[config.mk]
export PLATFORM = asap7
export DESIGN_NAME = mips_mode_ctrl
export DESIGN_NICKNAME = d
export VERILOG_FILES = /design/src/rtl/mips_mode_ctrl.sv
export SDC_FILE = /design/constraint.sdc
export NUM_CORES = 1
export LEC_CHECK = 0
export ABC_AREA = 1
export BUFFER_PORTS_ARGS = -buffer_cell BUFx3_ASAP7_75t_R
export CELL_PAD_IN_SITES_DETAIL_PLACEMENT = 0
export CELL_PAD_IN_SITES_GLOBAL_PLACEMENT = 1
export CORE_AREA = 1 1 15.1 15.3
export CORNER = WC
export CTS_CLUSTER_SIZE = 24
export DETAILED_ROUTE_END_ITERATION = 8
export DIE_AREA = 0 0 16.1 16.3
export GPL_TIMING_DRIVEN = 0
export PLACE_DENSITY = 0.74
export REMOVE_ABC_BUFFERS = 1
export SLEW_MARGIN = 20
export SYNTH_ARGS = -nofsm -noshare
export SYNTH_HDL_FRONTEND = slang
export SYNTH_SLANG_ARGS = --single-unit
[constraint.sdc]
# times in ps, capacitances in fF
create_clock -name clk -period 660 [get_ports clk]
set_input_delay 132 -clock clk [delete_from_list [all_inputs] [get_ports clk]]
set_output_delay 132 -clock clk [all_outputs]
set_load 2 [all_outputs]
[src/rtl/mips_mode_ctrl.sv]
// Run-mode sequencer for the mips32 pipeline: code (imem load) and execute (flush/run/drain/halt).
// Optional RUN watchdog enabled by defining MIPS_MODE_WDOG_EN.
module mips_mode_ctrl #(
  parameter int unsigned AW        = 10,
  parameter int unsigned FLUSH_CYC = 5,
  parameter int unsigned DRAIN_CYC = 4,
  parameter int unsigned WDOG_CYC  = 65535
) (
  input  logic          clk,
  input  logic          rst,
  input  logic          mode,
  input  logic          start,
  input  logic          ld_valid,
  input  logic [31:0]   ld_data,
  input  logic          ld_last,
  output logic          ld_ready,
  output logic          imem_we,
  output logic [AW-1:0] imem_addr,
  output logic [31:0]   imem_wdata,
  input  logic          hlt_id,
  output logic          pipe_en,
  output logic          pipe_flush,
  output logic          busy,
  output logic          done,
  output logic          err_ovf,
  output logic          err_wdog,
  output logic [AW:0]   prog_len,
  output logic [31:0]   cycle_cnt,
  output logic [2:0]    state
);

  localparam int unsigned FW = $clog2(FLUSH_CYC) + 1;
  localparam int unsigned DW = $clog2(DRAIN_CYC) + 1;
  localparam logic [AW:0] DEPTH = (AW+1)'(1) << AW;

  typedef enum logic [2:0] {
    S_IDLE   = 3'd0,
    S_LOAD   = 3'd1,
    S_FLUSH  = 3'd2,
    S_RUN    = 3'd3,
    S_DRAIN  = 3'd4,
    S_HALTED = 3'd5
  } state_t;

  state_t          state_q, state_d;
  logic [AW-1:0]   wr_ptr_q, wr_ptr_d;
  logic [AW:0]     prog_len_d;
  logic            err_ovf_d;
  logic [FW-1:0]   flush_cnt_q, flush_cnt_d;
  logic [DW-1:0]   drain_cnt_q, drain_cnt_d;
  logic [31:0]     cycle_cnt_d;
  logic            accept;

`ifdef MIPS_MODE_WDOG_EN
  localparam int unsigned WW = $clog2(WDOG_CYC + 1);
  logic [WW-1:0]   wdog_cnt_q, wdog_cnt_d;
  logic            err_wdog_d;
`endif

  // Write port is decoded straight from registered state and pointer.
  assign ld_ready   = (state_q == S_LOAD);
  assign accept     = ld_valid & ld_ready;
  assign imem_we    = accept;
  assign imem_addr  = wr_ptr_q;
  assign imem_wdata = ld_data;
  assign state      = 3'(state_q);

  always_comb begin
    state_d     = state_q;
    wr_ptr_d    = wr_ptr_q;
    prog_len_d  = prog_len;
    err_ovf_d   = err_ovf;
    flush_cnt_d = flush_cnt_q;
    drain_cnt_d = drain_cnt_q;
    cycle_cnt_d = cycle_cnt;
`ifdef MIPS_MODE_WDOG_EN
    wdog_cnt_d  = wdog_cnt_q;
    err_wdog_d  = err_wdog;
`endif

    case (state_q)
      S_IDLE: begin
        if (!mode) begin
          state_d   = S_LOAD;
          wr_ptr_d  = '0;
          err_ovf_d = 1'b0;
        end else if (start && (prog_len != '0)) begin
          state_d     = S_FLUSH;
          flush_cnt_d = FW'(FLUSH_CYC - 1);
          cycle_cnt_d = '0;
`ifdef MIPS_MODE_WDOG_EN
          wdog_cnt_d  = '0;
          err_wdog_d  = 1'b0;
`endif
        end
      end

      S_LOAD: begin
        if (accept) begin
          wr_ptr_d = wr_ptr_q + AW'(1);
          if (ld_last) begin
            prog_len_d = (AW+1)'(wr_ptr_q) + (AW+1)'(1);
            state_d    = S_IDLE;
          end else if (wr_ptr_q == {AW{1'b1}}) begin
            prog_len_d = DEPTH;
            err_ovf_d  = 1'b1;
            state_d    = S_IDLE;
          end
        end else if (mode) begin
          prog_len_d = (AW+1)'(wr_ptr_q);
          state_d    = S_IDLE;
        end
      end

      S_FLUSH: begin
        if (flush_cnt_q == '0) state_d = S_RUN;
        else                   flush_cnt_d = flush_cnt_q - FW'(1);
      end

      S_RUN: begin
        if (cycle_cnt != 32'hFFFF_FFFF) cycle_cnt_d = cycle_cnt + 32'd1;
        if (!mode) begin
          state_d = S_IDLE;
        end else if (hlt_id) begin
          state_d     = S_DRAIN;
          drain_cnt_d = DW'(DRAIN_CYC - 1);
        end
`ifdef MIPS_MODE_WDOG_EN
        else if (wdog_cnt_q == WW'(WDOG_CYC - 1)) begin
          state_d    = S_HALTED;
          err_wdog_d = 1'b1;
        end else begin
          wdog_cnt_d = wdog_cnt_q + WW'(1);
        end
`endif
      end

      S_DRAIN: begin
        if (cycle_cnt != 32'hFFFF_FFFF) cycle_cnt_d = cycle_cnt + 32'd1;
        if (drain_cnt_q == '0) state_d = S_HALTED;
        else                   drain_cnt_d = drain_cnt_q - DW'(1);
      end

      S_HALTED: begin
        if (!mode) begin
          state_d = S_IDLE;
        end else if (start) begin
          state_d     = S_FLUSH;
          flush_cnt_d = FW'(FLUSH_CYC - 1);
          cycle_cnt_d = '0;
`ifdef MIPS_MODE_WDOG_EN
          wdog_cnt_d  = '0;
          err_wdog_d  = 1'b0;
`endif
        end
      end

      default: state_d = S_IDLE;
    endcase
  end

  // Mode outputs are registered from the next state so they align with state.
  always_ff @(posedge clk or negedge rst) begin
    if (!rst) begin
      state_q     <= S_IDLE;
      wr_ptr_q    <= '0;
      prog_len    <= '0;
      err_ovf     <= 1'b0;
      flush_cnt_q <= '0;
      drain_cnt_q <= '0;
      cycle_cnt   <= '0;
      pipe_en     <= 1'b0;
      pipe_flush  <= 1'b1;
      busy        <= 1'b0;
      done        <= 1'b0;
    end else begin
      state_q     <= state_d;
      wr_ptr_q    <= wr_ptr_d;
      prog_len    <= prog_len_d;
      err_ovf     <= err_ovf_d;
      flush_cnt_q <= flush_cnt_d;
      drain_cnt_q <= drain_cnt_d;
      cycle_cnt   <= cycle_cnt_d;
      pipe_en     <= (state_d == S_RUN) || (state_d == S_DRAIN);
      pipe_flush  <= (state_d == S_IDLE) || (state_d == S_LOAD) || (state_d == S_FLUSH);
      busy        <= (state_d != S_IDLE) && (state_d != S_HALTED);
      done        <= (state_d == S_HALTED);
    end
  end

`ifdef MIPS_MODE_WDOG_EN
  always_ff @(posedge clk or negedge rst) begin
    if (!rst) begin
      wdog_cnt_q <= '0;
      err_wdog   <= 1'b0;
    end else begin
      wdog_cnt_q <= wdog_cnt_d;
      err_wdog   <= err_wdog_d;
    end
  end
`else
  assign err_wdog = 1'b0;
`endif

endmodule
==> results of run 1 <==
## flip-flops by register name, summed over array words and instances, names as in the netlist, 3 cells and up
signal,flops
cycle_cnt,32
prog_len,11
state,3
flush_cnt_q,4
imem_addr,10
drain_cnt_q,3
## critical path, cell delays in order (launching register included)
cell,delay [ps]
DFFASRHQNx1,126
NAND2x2,50
NOR2x2,39
NAND2x2,66
INVx1,71
BUFx3,50
## report_power, final
part / switching, mW / internal (mW) / total [mW]
logic: 0.0915 / 0.0493 / 0.141
clock network: 0.0324 / 0.0411 / 0.0735
registers: 0.0120 / 0.0794 / 0.0915
## area by class of cell
type | instances | area [um^2]
Fill cell | 985 | 120
Multi-Input combinational cell | 295 | 32.6
Sequential cell | 68 | 25.8
Timing Repair Buffer | 71 | 6.69
Inverter | 90 | 4.16
Tap cell | 104 | 3.03
Tie cell | 69 | 3.02
Clock buffer | 15 | 1.90
## per-layer routing
layer  wire length (um)  up-vias  part of all wire (%)
M1                    -     1694                     -
M3                  614      200                    46
M4                  118       87                   8.8
M7                    0        -                     0
M5                   55       28                   4.1
M2                  526     2461                    39
M6                   32        4                   2.4
## placed cells by master, fill, tap and decap left out, types with 4 or more instances in the layout
cell,Yosys,final
AO21x1,23,23
NOR2x1,35,35
OAI21x1,53,53
TIEHIx1,1,68
NOR2x2,4,4
NAND2x2,6,6
NAND2x1,38,38
AND2x2,21,21
BUFx4,0,10
AND3x1,25,25
AO22x1,14,14
INVx2,9,9
NAND3x1,4,4
AOI21x1,11,11
OA21x2,7,7
BUFx8,0,4
AND4x1,5,5
DFFASRHQNx1,68,68
BUFx3,2,68
INVx1,78,78
OR3x1,5,5
XOR2x2,24,24
## kinds of logic after synthesis
group / count (synthesis) / synth area share (%)
flops: 68 / 39.1
other cells: 2 / 0.133
simple gates: 156 / 23.9
xor+xnor: 24 / 5.84
compound gates: 115 / 19.8
buf+inv: 132 / 11.2
## stage by stage
step           setup slack [ps]  util, %  cells
6_report                   28.0     39.2    712
5_1_grt                   0.883     39.2    712
4_1_cts                    23.3     39.2    712
3_5_place_dp               57.6     38.2    697
3_3_place_gp               61.2     37.9    695
2_1_floorplan               116        -    522
## how the worst max path moves through the flow
stage | slack, ps | endpoint
floorplan | 116 | cycle_cnt[10]
CTS | 23 | imem_we
detailed placement | 58 | cycle_cnt[6]
global placement | 61 | cycle_cnt[14]
finish | 28 | imem_we
global route | 0.9 | imem_we
==> flow_metrics.py, run 1 <==
metrics = {
    "sta": {
        "period_minus_slack_ps": 632,
        "rsz0062_at_grt": "no",
        "fin_skew_ps": 6.58,
        "fin_crit_sh_pct": 95.8,
        "relSlewSlack_pct": 26.1,
        "setup-tns-final_ps": 0,
        "hold_slack_ps": 48.2,
        "worst_slew_pin_slew_ps": 236,
        "drv_slew": 0,
        "final_hold_viol_count": 0,
        "finalSetupViolations": 0,
        "max_freq_ghz": 1.58,
    },
    "clock_tree": {
        "cts_inserted_buffers": 9,
        "insertion_delay_ps": 93,
        "clockRootBuffer": "BUFx4",
        "htreeDepth": 3,
        "cts_hold_buf": 0,
        "clk_pin_slew_ps": 33,
        "cts_sinks": 68,
        "cts_tree": "done",
        "cts_resized": 0,
        "clockBufferDepth": 2,
        "cts_setup_buffers": 0,
    },
    "route": {
        "finalWirelength_um": 1350,
        "ant_nets": 0,
        "drtIter0Drc": 56,
        "firstDrtPassIters": 4,
        "wl_per_cell_um": 1.89,
        "viasPerCell": 6.28,
        "drc": 0,
        "num_vias": 4474,
    },
    "floorplan": {
        "die_area_um2": 262,
        "die_h_um": 16.3,
        "chipWidth_um": 16.1,
        "rows": 52,
        "coreArea_um2": 197,
        "boundaryPins": 135,
        "initial_utilization_pct": 33.4,
    },
    "yosys": {
        "ys_warn_count": 1,
        "postSynthAreaPerCell_um2": 0.133,
        "synthTopCellsByCount": "INVx1 (78), DFFASRHQNx1 (68), OAI21x1 (53)",
        "synthArstFlopShare_pct": 100,
        "synthTopCellsByArea": "DFFASRHQNx1 (39%), OAI21x1 (9.4%), XOR2x2 (5.8%)",
        "ys_seq_area_share_pct": 39.1,
        "ys_types": 35,
        "synth_seq_cells": 68,
        "synth_ff_type": "DFFASRHQNx1",
        "synth.most_common_cell": "INVx1",
        "syn_area_um2": 65.9,
        "synth_top_area_share_pct": 39.1,
        "synthCells": 497,
        "yosysTopAreaCell": "DFFASRHQNx1",
    },
    "power": {
        "total_power_uw": 306,
        "powerDensity_nw_per_um2": 3970,
        "p_leak_nw": 916,
        "ir_drop_uv": 1650,
    },
    "global_route": {
        "grtUsageTotal_pct": 6.45,
        "top_usage_layer": "M2",
        "grt_use_m2_pct": 14.4,
        "overflow": 0,
        "m3_usage_pct": 11.7,
        "gr-usage-m4_pct": 3.01,
        "grt_pass1_vias": 4329,
        "grt_pass1_wl_um": 2170,
        "grt_max_degree": 28,
    },
    "placed_design": {
        "gp_congestion": 0.518,
        "port_buffers": 69,
        "placedInstanceArea_um2": 75.3,
        "dp_hpwl_um": 1050,
    },
    "finish": {
        "num_antenna_cells": 0,
        "drive_above_1_share_pct": 27.8,
        "final_area_um2": 77.2,
        "syn_to_final_growth_pct": 17.2,
        "fin_nets": 643,
    },
    "worst_setup_path": {
        "reg2reg_to": "cycle_cnt[23]",
        "critPathMaxFanout": 16,
        "cp-end-kind": "output pin",
        "arrival_ps": 500,
        "required_ps": 528,
        "reg2regPathDepth": 7,
        "startpoint": "state[2]",
        "timing_worst_setup_path_type": "register to output pin",
        "rr_startpoint": "state[2]",
        "start_kind": "register",
        "regToRegSetupSlack_ps": 58,
    },
    "hold_path": {
        "hp-class": "input pin to async pin",
    },
    "outcome": {
        "outcome": "finished clean",
    },
    "run": {
        "cap_viol_max_count": 0,
    },
}
Power figures use the tool's default switching activity.
==> run 2, diff against run 1 <==
- PLACE_DENSITY: 0.74 -> 0.69
==> run 2 against run 1 <==
Sequential share of layout area up 0.11 points. Largest cell class unchanged. Die area unchanged. Worst setup slack better by 1.8 ps. Critical endpoint unchanged.
==> flow_metrics.py, run 2 (same netlist as run 1, synthesis figures left out) <==
metrics = {
    "outcome": {
        "outcome": "finished clean",
    },
    "placed_design": {
        "gp_congestion": 0.524,
        "port_buffers": 69,
        "dp_hpwl_um": 1060,
    },
    "worst_setup_path": {
        "startpoint": "state[2]",
        "timing_worst_setup_path_type": "register to output pin",
        "start_kind": "register",
        "cp-end-kind": "output pin",
        "slowest_delay_ps": 128,
        "critPathMaxFanout": 16,
        "cp_slowest_cell": "DFFASRHQNx1",
        "reg2regPathDepth": 7,
        "regToRegSetupSlack_ps": 63,
        "crit_top_cell": "NAND2x2",
        "reg2reg_to": "cycle_cnt[6]",
        "worstPathCellList": "NAND2x2 -> NOR2x2 -> NAND2x2 -> INVx1 -> BUFx3",
        "rr_startpoint": "state[2]",
        "required_ps": 528,
        "arrival_ps": 498,
    },
    "clock_tree": {
        "clk_pin_slew_ps": 35,
        "cts_inserted_buffers": 9,
        "clockBufferDepth": 2,
        "cts_sinks": 68,
        "insertion_delay_ps": 93,
        "htreeDepth": 3,
        "clockRootBuffer": "BUFx4",
        "cts_setup_buffers": 0,
        "cts_hold_buf": 0,
        "cts_tree": "done",
        "cts_resized": 0,
    },
    "global_route": {
        "overflow": 0,
        "grt_max_degree": 31,
        "grt_pass1_vias": 4330,
        "grtUsageTotal_pct": 6.48,
        "grt_pass1_wl_um": 2180,
    },
    "run": {
        "cap_viol_max_count": 0,
    },
    "floorplan": {
        "die_h_um": 16.3,
        "initial_utilization_pct": 33.4,
        "rows": 52,
        "coreArea_um2": 197,
        "chipWidth_um": 16.1,
        "boundaryPins": 135,
        "die_area_um2": 262,
    },
    "power": {
        "powerDensity_nw_per_um2": 3910,
        "total_power_uw": 301,
        "ir_drop_uv": 1470,
        "p_leak_nw": 910,
    },
    "sta": {
        "fin_crit_sh_pct": 95.5,
        "drv_slew": 0,
        "period_minus_slack_ps": 630,
        "fin_skew_ps": 6.49,
        "max_freq_ghz": 1.59,
        "final_hold_viol_count": 0,
        "worst_slew_pin_slew_ps": 235,
        "finalSetupViolations": 0,
        "setup-tns-final_ps": 0,
        "rsz0062_at_grt": "no",
        "relSlewSlack_pct": 26.5,
    },
    "route": {
        "num_vias": 4452,
        "finalWirelength_um": 1360,
        "firstDrtPassIters": 2,
        "ant_nets": 0,
        "wl_per_cell_um": 1.90,
        "wl_m4_um": 128,
        "drc": 0,
        "wl_m3_um": 600,
        "wl_m2_um": 551,
        "viasPerCell": 6.24,
        "drtIter0Drc": 82,
    },
    "finish": {
        "top_register": "cycle_cnt",
        "final_cell_mix": "INVx1 (78), DFFASRHQNx1 (68), TIEHIx1 (68), BUFx3 (68), OAI21x1 (53)",
        "largest_reg_flops": 32,
        "num_antenna_cells": 0,
        "final_common_cell": "INVx1",
        "fin_nets": 643,
        "nFillCells": 1009,
        "syn_to_final_growth_pct": 16.8,
        "utilization_pct": 39.0,
        "drive_above_1_share_pct": 27.9,
    },
    "hold_path": {
        "hp-class": "input pin to async pin",
    },
}
run 2: changes by cell type in the layout (fill, tap and decap cells not counted):
cell | previous run | this run
BUFx16f | 2 | 1
BUFx12f | 0 | 1
BUFx2 | 1 | 0
BUFx8 | 4 | 1
INVx3 | 3 | 5
INVx4 | 0 | 3
run 2: worst max-delay path by stage:
stage / end / slack [ps] / depth (start not counted)
global route: imem_we / 3 / 5
finish: imem_we / 30 / 5
floorplan: cycle_cnt[10] / 116 / 7
detailed placement: cycle_cnt[5] / 61 / 7
CTS: imem_we / 25 / 5
global placement: cycle_cnt[8] / 59 / 7
run 2: where the power goes:
| part | switching (mW) | internal, mW |
|---|---|---|
| Combinational | 0.0915 | 0.0492 |
| Sequential | 0.0124 | 0.0793 |
| Clock | 0.0367 | 0.0309 |
run 2: stage by stage:
step           cell area [um^2]  cells  hold slack (ps)  setup WS, ps
4_1_cts                    77.0    713             43.4          24.5
3_3_place_gp               74.7    695             80.9          59.1
6_report                   77.0    713             47.1          29.8
3_5_place_dp               75.3    697             83.0          60.9
2_1_floorplan              65.6    522             76.6           116
5_1_grt                    77.0    713             39.7          3.23
run 2: per-layer routing:
| layer | up-vias | GRT usage, % |
|---|---|---|
| M1 | 1695 | - |
| M3 | 189 | 11.7 |
| M7 | - | 0 |
| M2 | 2452 | 14.7 |
| M5 | 28 | 1.97 |
| M6 | 4 | 1.19 |
| M4 | 84 | 2.88 |
run 2: final cells by class:
type	count	area [um^2]	area share (%)
clock buffer	11	1.30	1.69
clock inverter	5	0.408	0.530
inverter	90	4.16	5.40
multi-input combinational	295	32.6	42.4
sequential	68	25.8	33.5
tap	104	3.03	3.94
tie	69	3.02	3.92
timing repair buffer	71	6.63	8.62
run 2: critical path, delay by kind of cell, from the launching register on:
family                 cells  cell delay [ps]
buffers and inverters      2              120
and+or+nand+nor            3              153
DFF                        1              128
==> run 3, diff against run 2 <==
- CORE_AREA: 1 1 15.1 15.3 -> 1 1 13.1 13.3
- DIE_AREA: 0 0 16.1 16.3 -> 0 0 14.1 14.3
- PLACE_DENSITY: 0.69 -> 0.88
- RECOVER_POWER: not set -> 25
==> run 3 against run 2 <==
Core utilization increased by 13 points. Sequential share of layout area increased by 0.30 points. Hold slack better by 5.9 ps. Global-route usage is 1.6 points higher. Flip-flop and latch count unchanged.
==> flow_metrics.py, run 3 (same netlist as run 1, synthesis figures left out) <==
metrics = {
    "sta": {
        "finalSetupViolations": 0,
        "setup-tns-final_ps": 0,
        "period_minus_slack_ps": 626,
        "worst_slew_pin_slew_ps": 235,
        "final_hold_viol_count": 0,
        "drv_slew": 0,
        "fin_skew_ps": 6.69,
        "fin_crit_sh_pct": 94.8,
        "max_freq_ghz": 1.60,
        "relSlewSlack_pct": 26.5,
        "rsz0062_at_grt": "no",
    },
    "placed_design": {
        "port_buffers": 69,
        "gp_congestion": 0.521,
        "dp_hpwl_um": 1000,
        "placedInstanceArea_um2": 74.9,
    },
    "clock_tree": {
        "cts_hold_buf": 0,
        "clockRootBuffer": "BUFx4",
        "clockBufferDepth": 2,
        "cts_setup_buffers": 0,
        "clk_pin_slew_ps": 32,
        "cts_sinks": 68,
        "htreeDepth": 3,
        "cts_tree": "done",
        "cts_resized": 0,
        "cts_inserted_buffers": 9,
        "insertion_delay_ps": 92,
    },
    "route": {
        "drtIter0Drc": 72,
        "ant_nets": 0,
        "num_vias": 4405,
        "viasPerCell": 6.31,
        "wl_per_cell_um": 1.85,
        "finalWirelength_um": 1290,
        "drc": 0,
        "firstDrtPassIters": 3,
    },
    "power": {
        "ir_drop_uv": 1680,
        "p_leak_nw": 903,
        "powerDensity_nw_per_um2": 4010,
    },
    "floorplan": {
        "initial_utilization_pct": 45.0,
        "chipWidth_um": 14.1,
        "die_area_um2": 202,
        "coreArea_um2": 146,
        "boundaryPins": 135,
        "rows": 45,
        "die_h_um": 14.3,
    },
    "finish": {
        "top_register": "cycle_cnt",
        "drive_above_1_share_pct": 27.8,
        "largest_reg_flops": 32,
        "final_cell_mix": "INVx1 (78), DFFASRHQNx1 (68), TIEHIx1 (68), BUFx3 (68), OAI21x1 (53)",
        "final_common_cell": "INVx1",
        "multi_input_area_um2": 32.6,
        "final_area_um2": 76.3,
        "syn_to_final_growth_pct": 15.8,
        "nFillCells": 783,
        "seq_area_um2": 25.8,
        "num_antenna_cells": 0,
        "fin_nets": 643,
    },
    "global_route": {
        "grt_pass1_vias": 4296,
        "grt_pass1_wl_um": 2070,
        "overflow": 0,
        "grt_max_degree": 29,
        "grtUsageTotal_pct": 8.06,
    },
    "worst_setup_path": {
        "rr_startpoint": "state[2]",
        "slowest_delay_ps": 126,
        "arrival_ps": 494,
        "worstPathCellList": "NAND2x2 -> NOR2x2 -> NAND2x2 -> INVx1 -> BUFx3",
        "required_ps": 528,
        "critPathMaxFanout": 16,
        "start_kind": "register",
        "cp-end-kind": "output pin",
        "cp_slowest_cell": "DFFASRHQNx1",
        "crit_top_cell": "NAND2x2",
        "path_buf_inv": 2,
        "timing_worst_setup_path_type": "register to output pin",
        "reg2regPathDepth": 7,
        "cp_top_family": "simple AND/OR/NAND/NOR gates",
        "regToRegSetupSlack_ps": 60,
        "reg2reg_to": "cycle_cnt[16]",
    },
    "hold_path": {
        "hp-class": "input pin to async pin",
    },
    "run": {
        "cap_viol_max_count": 0,
    },
    "outcome": {
        "outcome": "finished clean",
    },
}
run 3: cell types whose count changed in the layout (fill, tap and decap cells not counted), sizes merged:
cell / before / now
BUF: 82 / 86
INV: 95 / 90
run 3: power breakdown:
part | internal [mW] | leakage, nW | switching [mW]
Sequential | 0.0795 | 131 | 0.0124
Clock | 0.0411 | 33.2 | 0.0323
Combinational | 0.0485 | 739 | 0.0912
run 3: stage by stage:
stage,hold WS (ps),cells,total power [mW],util [%],setup WS (ps)
after floorplan,76.6,522,0.203,-,116
after global placement,80.5,681,0.234,50.8,63.3
after detailed placement,80.5,683,0.236,51.2,61.0
after CTS,43.7,698,0.309,52.5,26.8
after global routing,49.1,698,0.320,52.1,6.95
final,53.0,698,0.306,52.1,34.3
run 3: metal layers:
metal | track usage, % | vias up | wire length (um)
M1 | - | 1694 | -
M2 | 17.4 | 2393 | 480
M3 | 15.1 | 202 | 598
M4 | 3.25 | 80 | 121
M5 | 2.75 | 32 | 54
M6 | 2.12 | 4 | 32
M7 | 0 | - | 0
run 3: worst reg2reg max path, stage delays in order, from the launching register on:
cell         delay (ps)
DFFASRHQNx1         126
INVx3                24
AND3x1               54
NOR2x1               77
OR4x1                91
NOR3x2               46
NOR2x2               99
OAI21x1              47
run 3: final cells by class:
type / instances / area share [%]
Clock buffer: 15 / 2.48
Inverter: 90 / 5.45
Multi-Input combinational cell: 295 / 42.8
Sequential cell: 68 / 33.8
Tap cell: 90 / 3.44
Tie cell: 69 / 3.96
Timing Repair Buffer: 71 / 8.08
run 3: how the worst max path moves through the flow:
stage	cells past startpoint	endpoint	startpoint	slack [ps]
floorplan	7	cycle_cnt[10]	state[2]	116
global placement	7	cycle_cnt[15]	state[2]	63
detailed placement	7	cycle_cnt[6]	state[2]	61
CTS	5	imem_we	state[2]	27
global route	5	imem_we	state[2]	7
finish	5	imem_we	state[2]	34
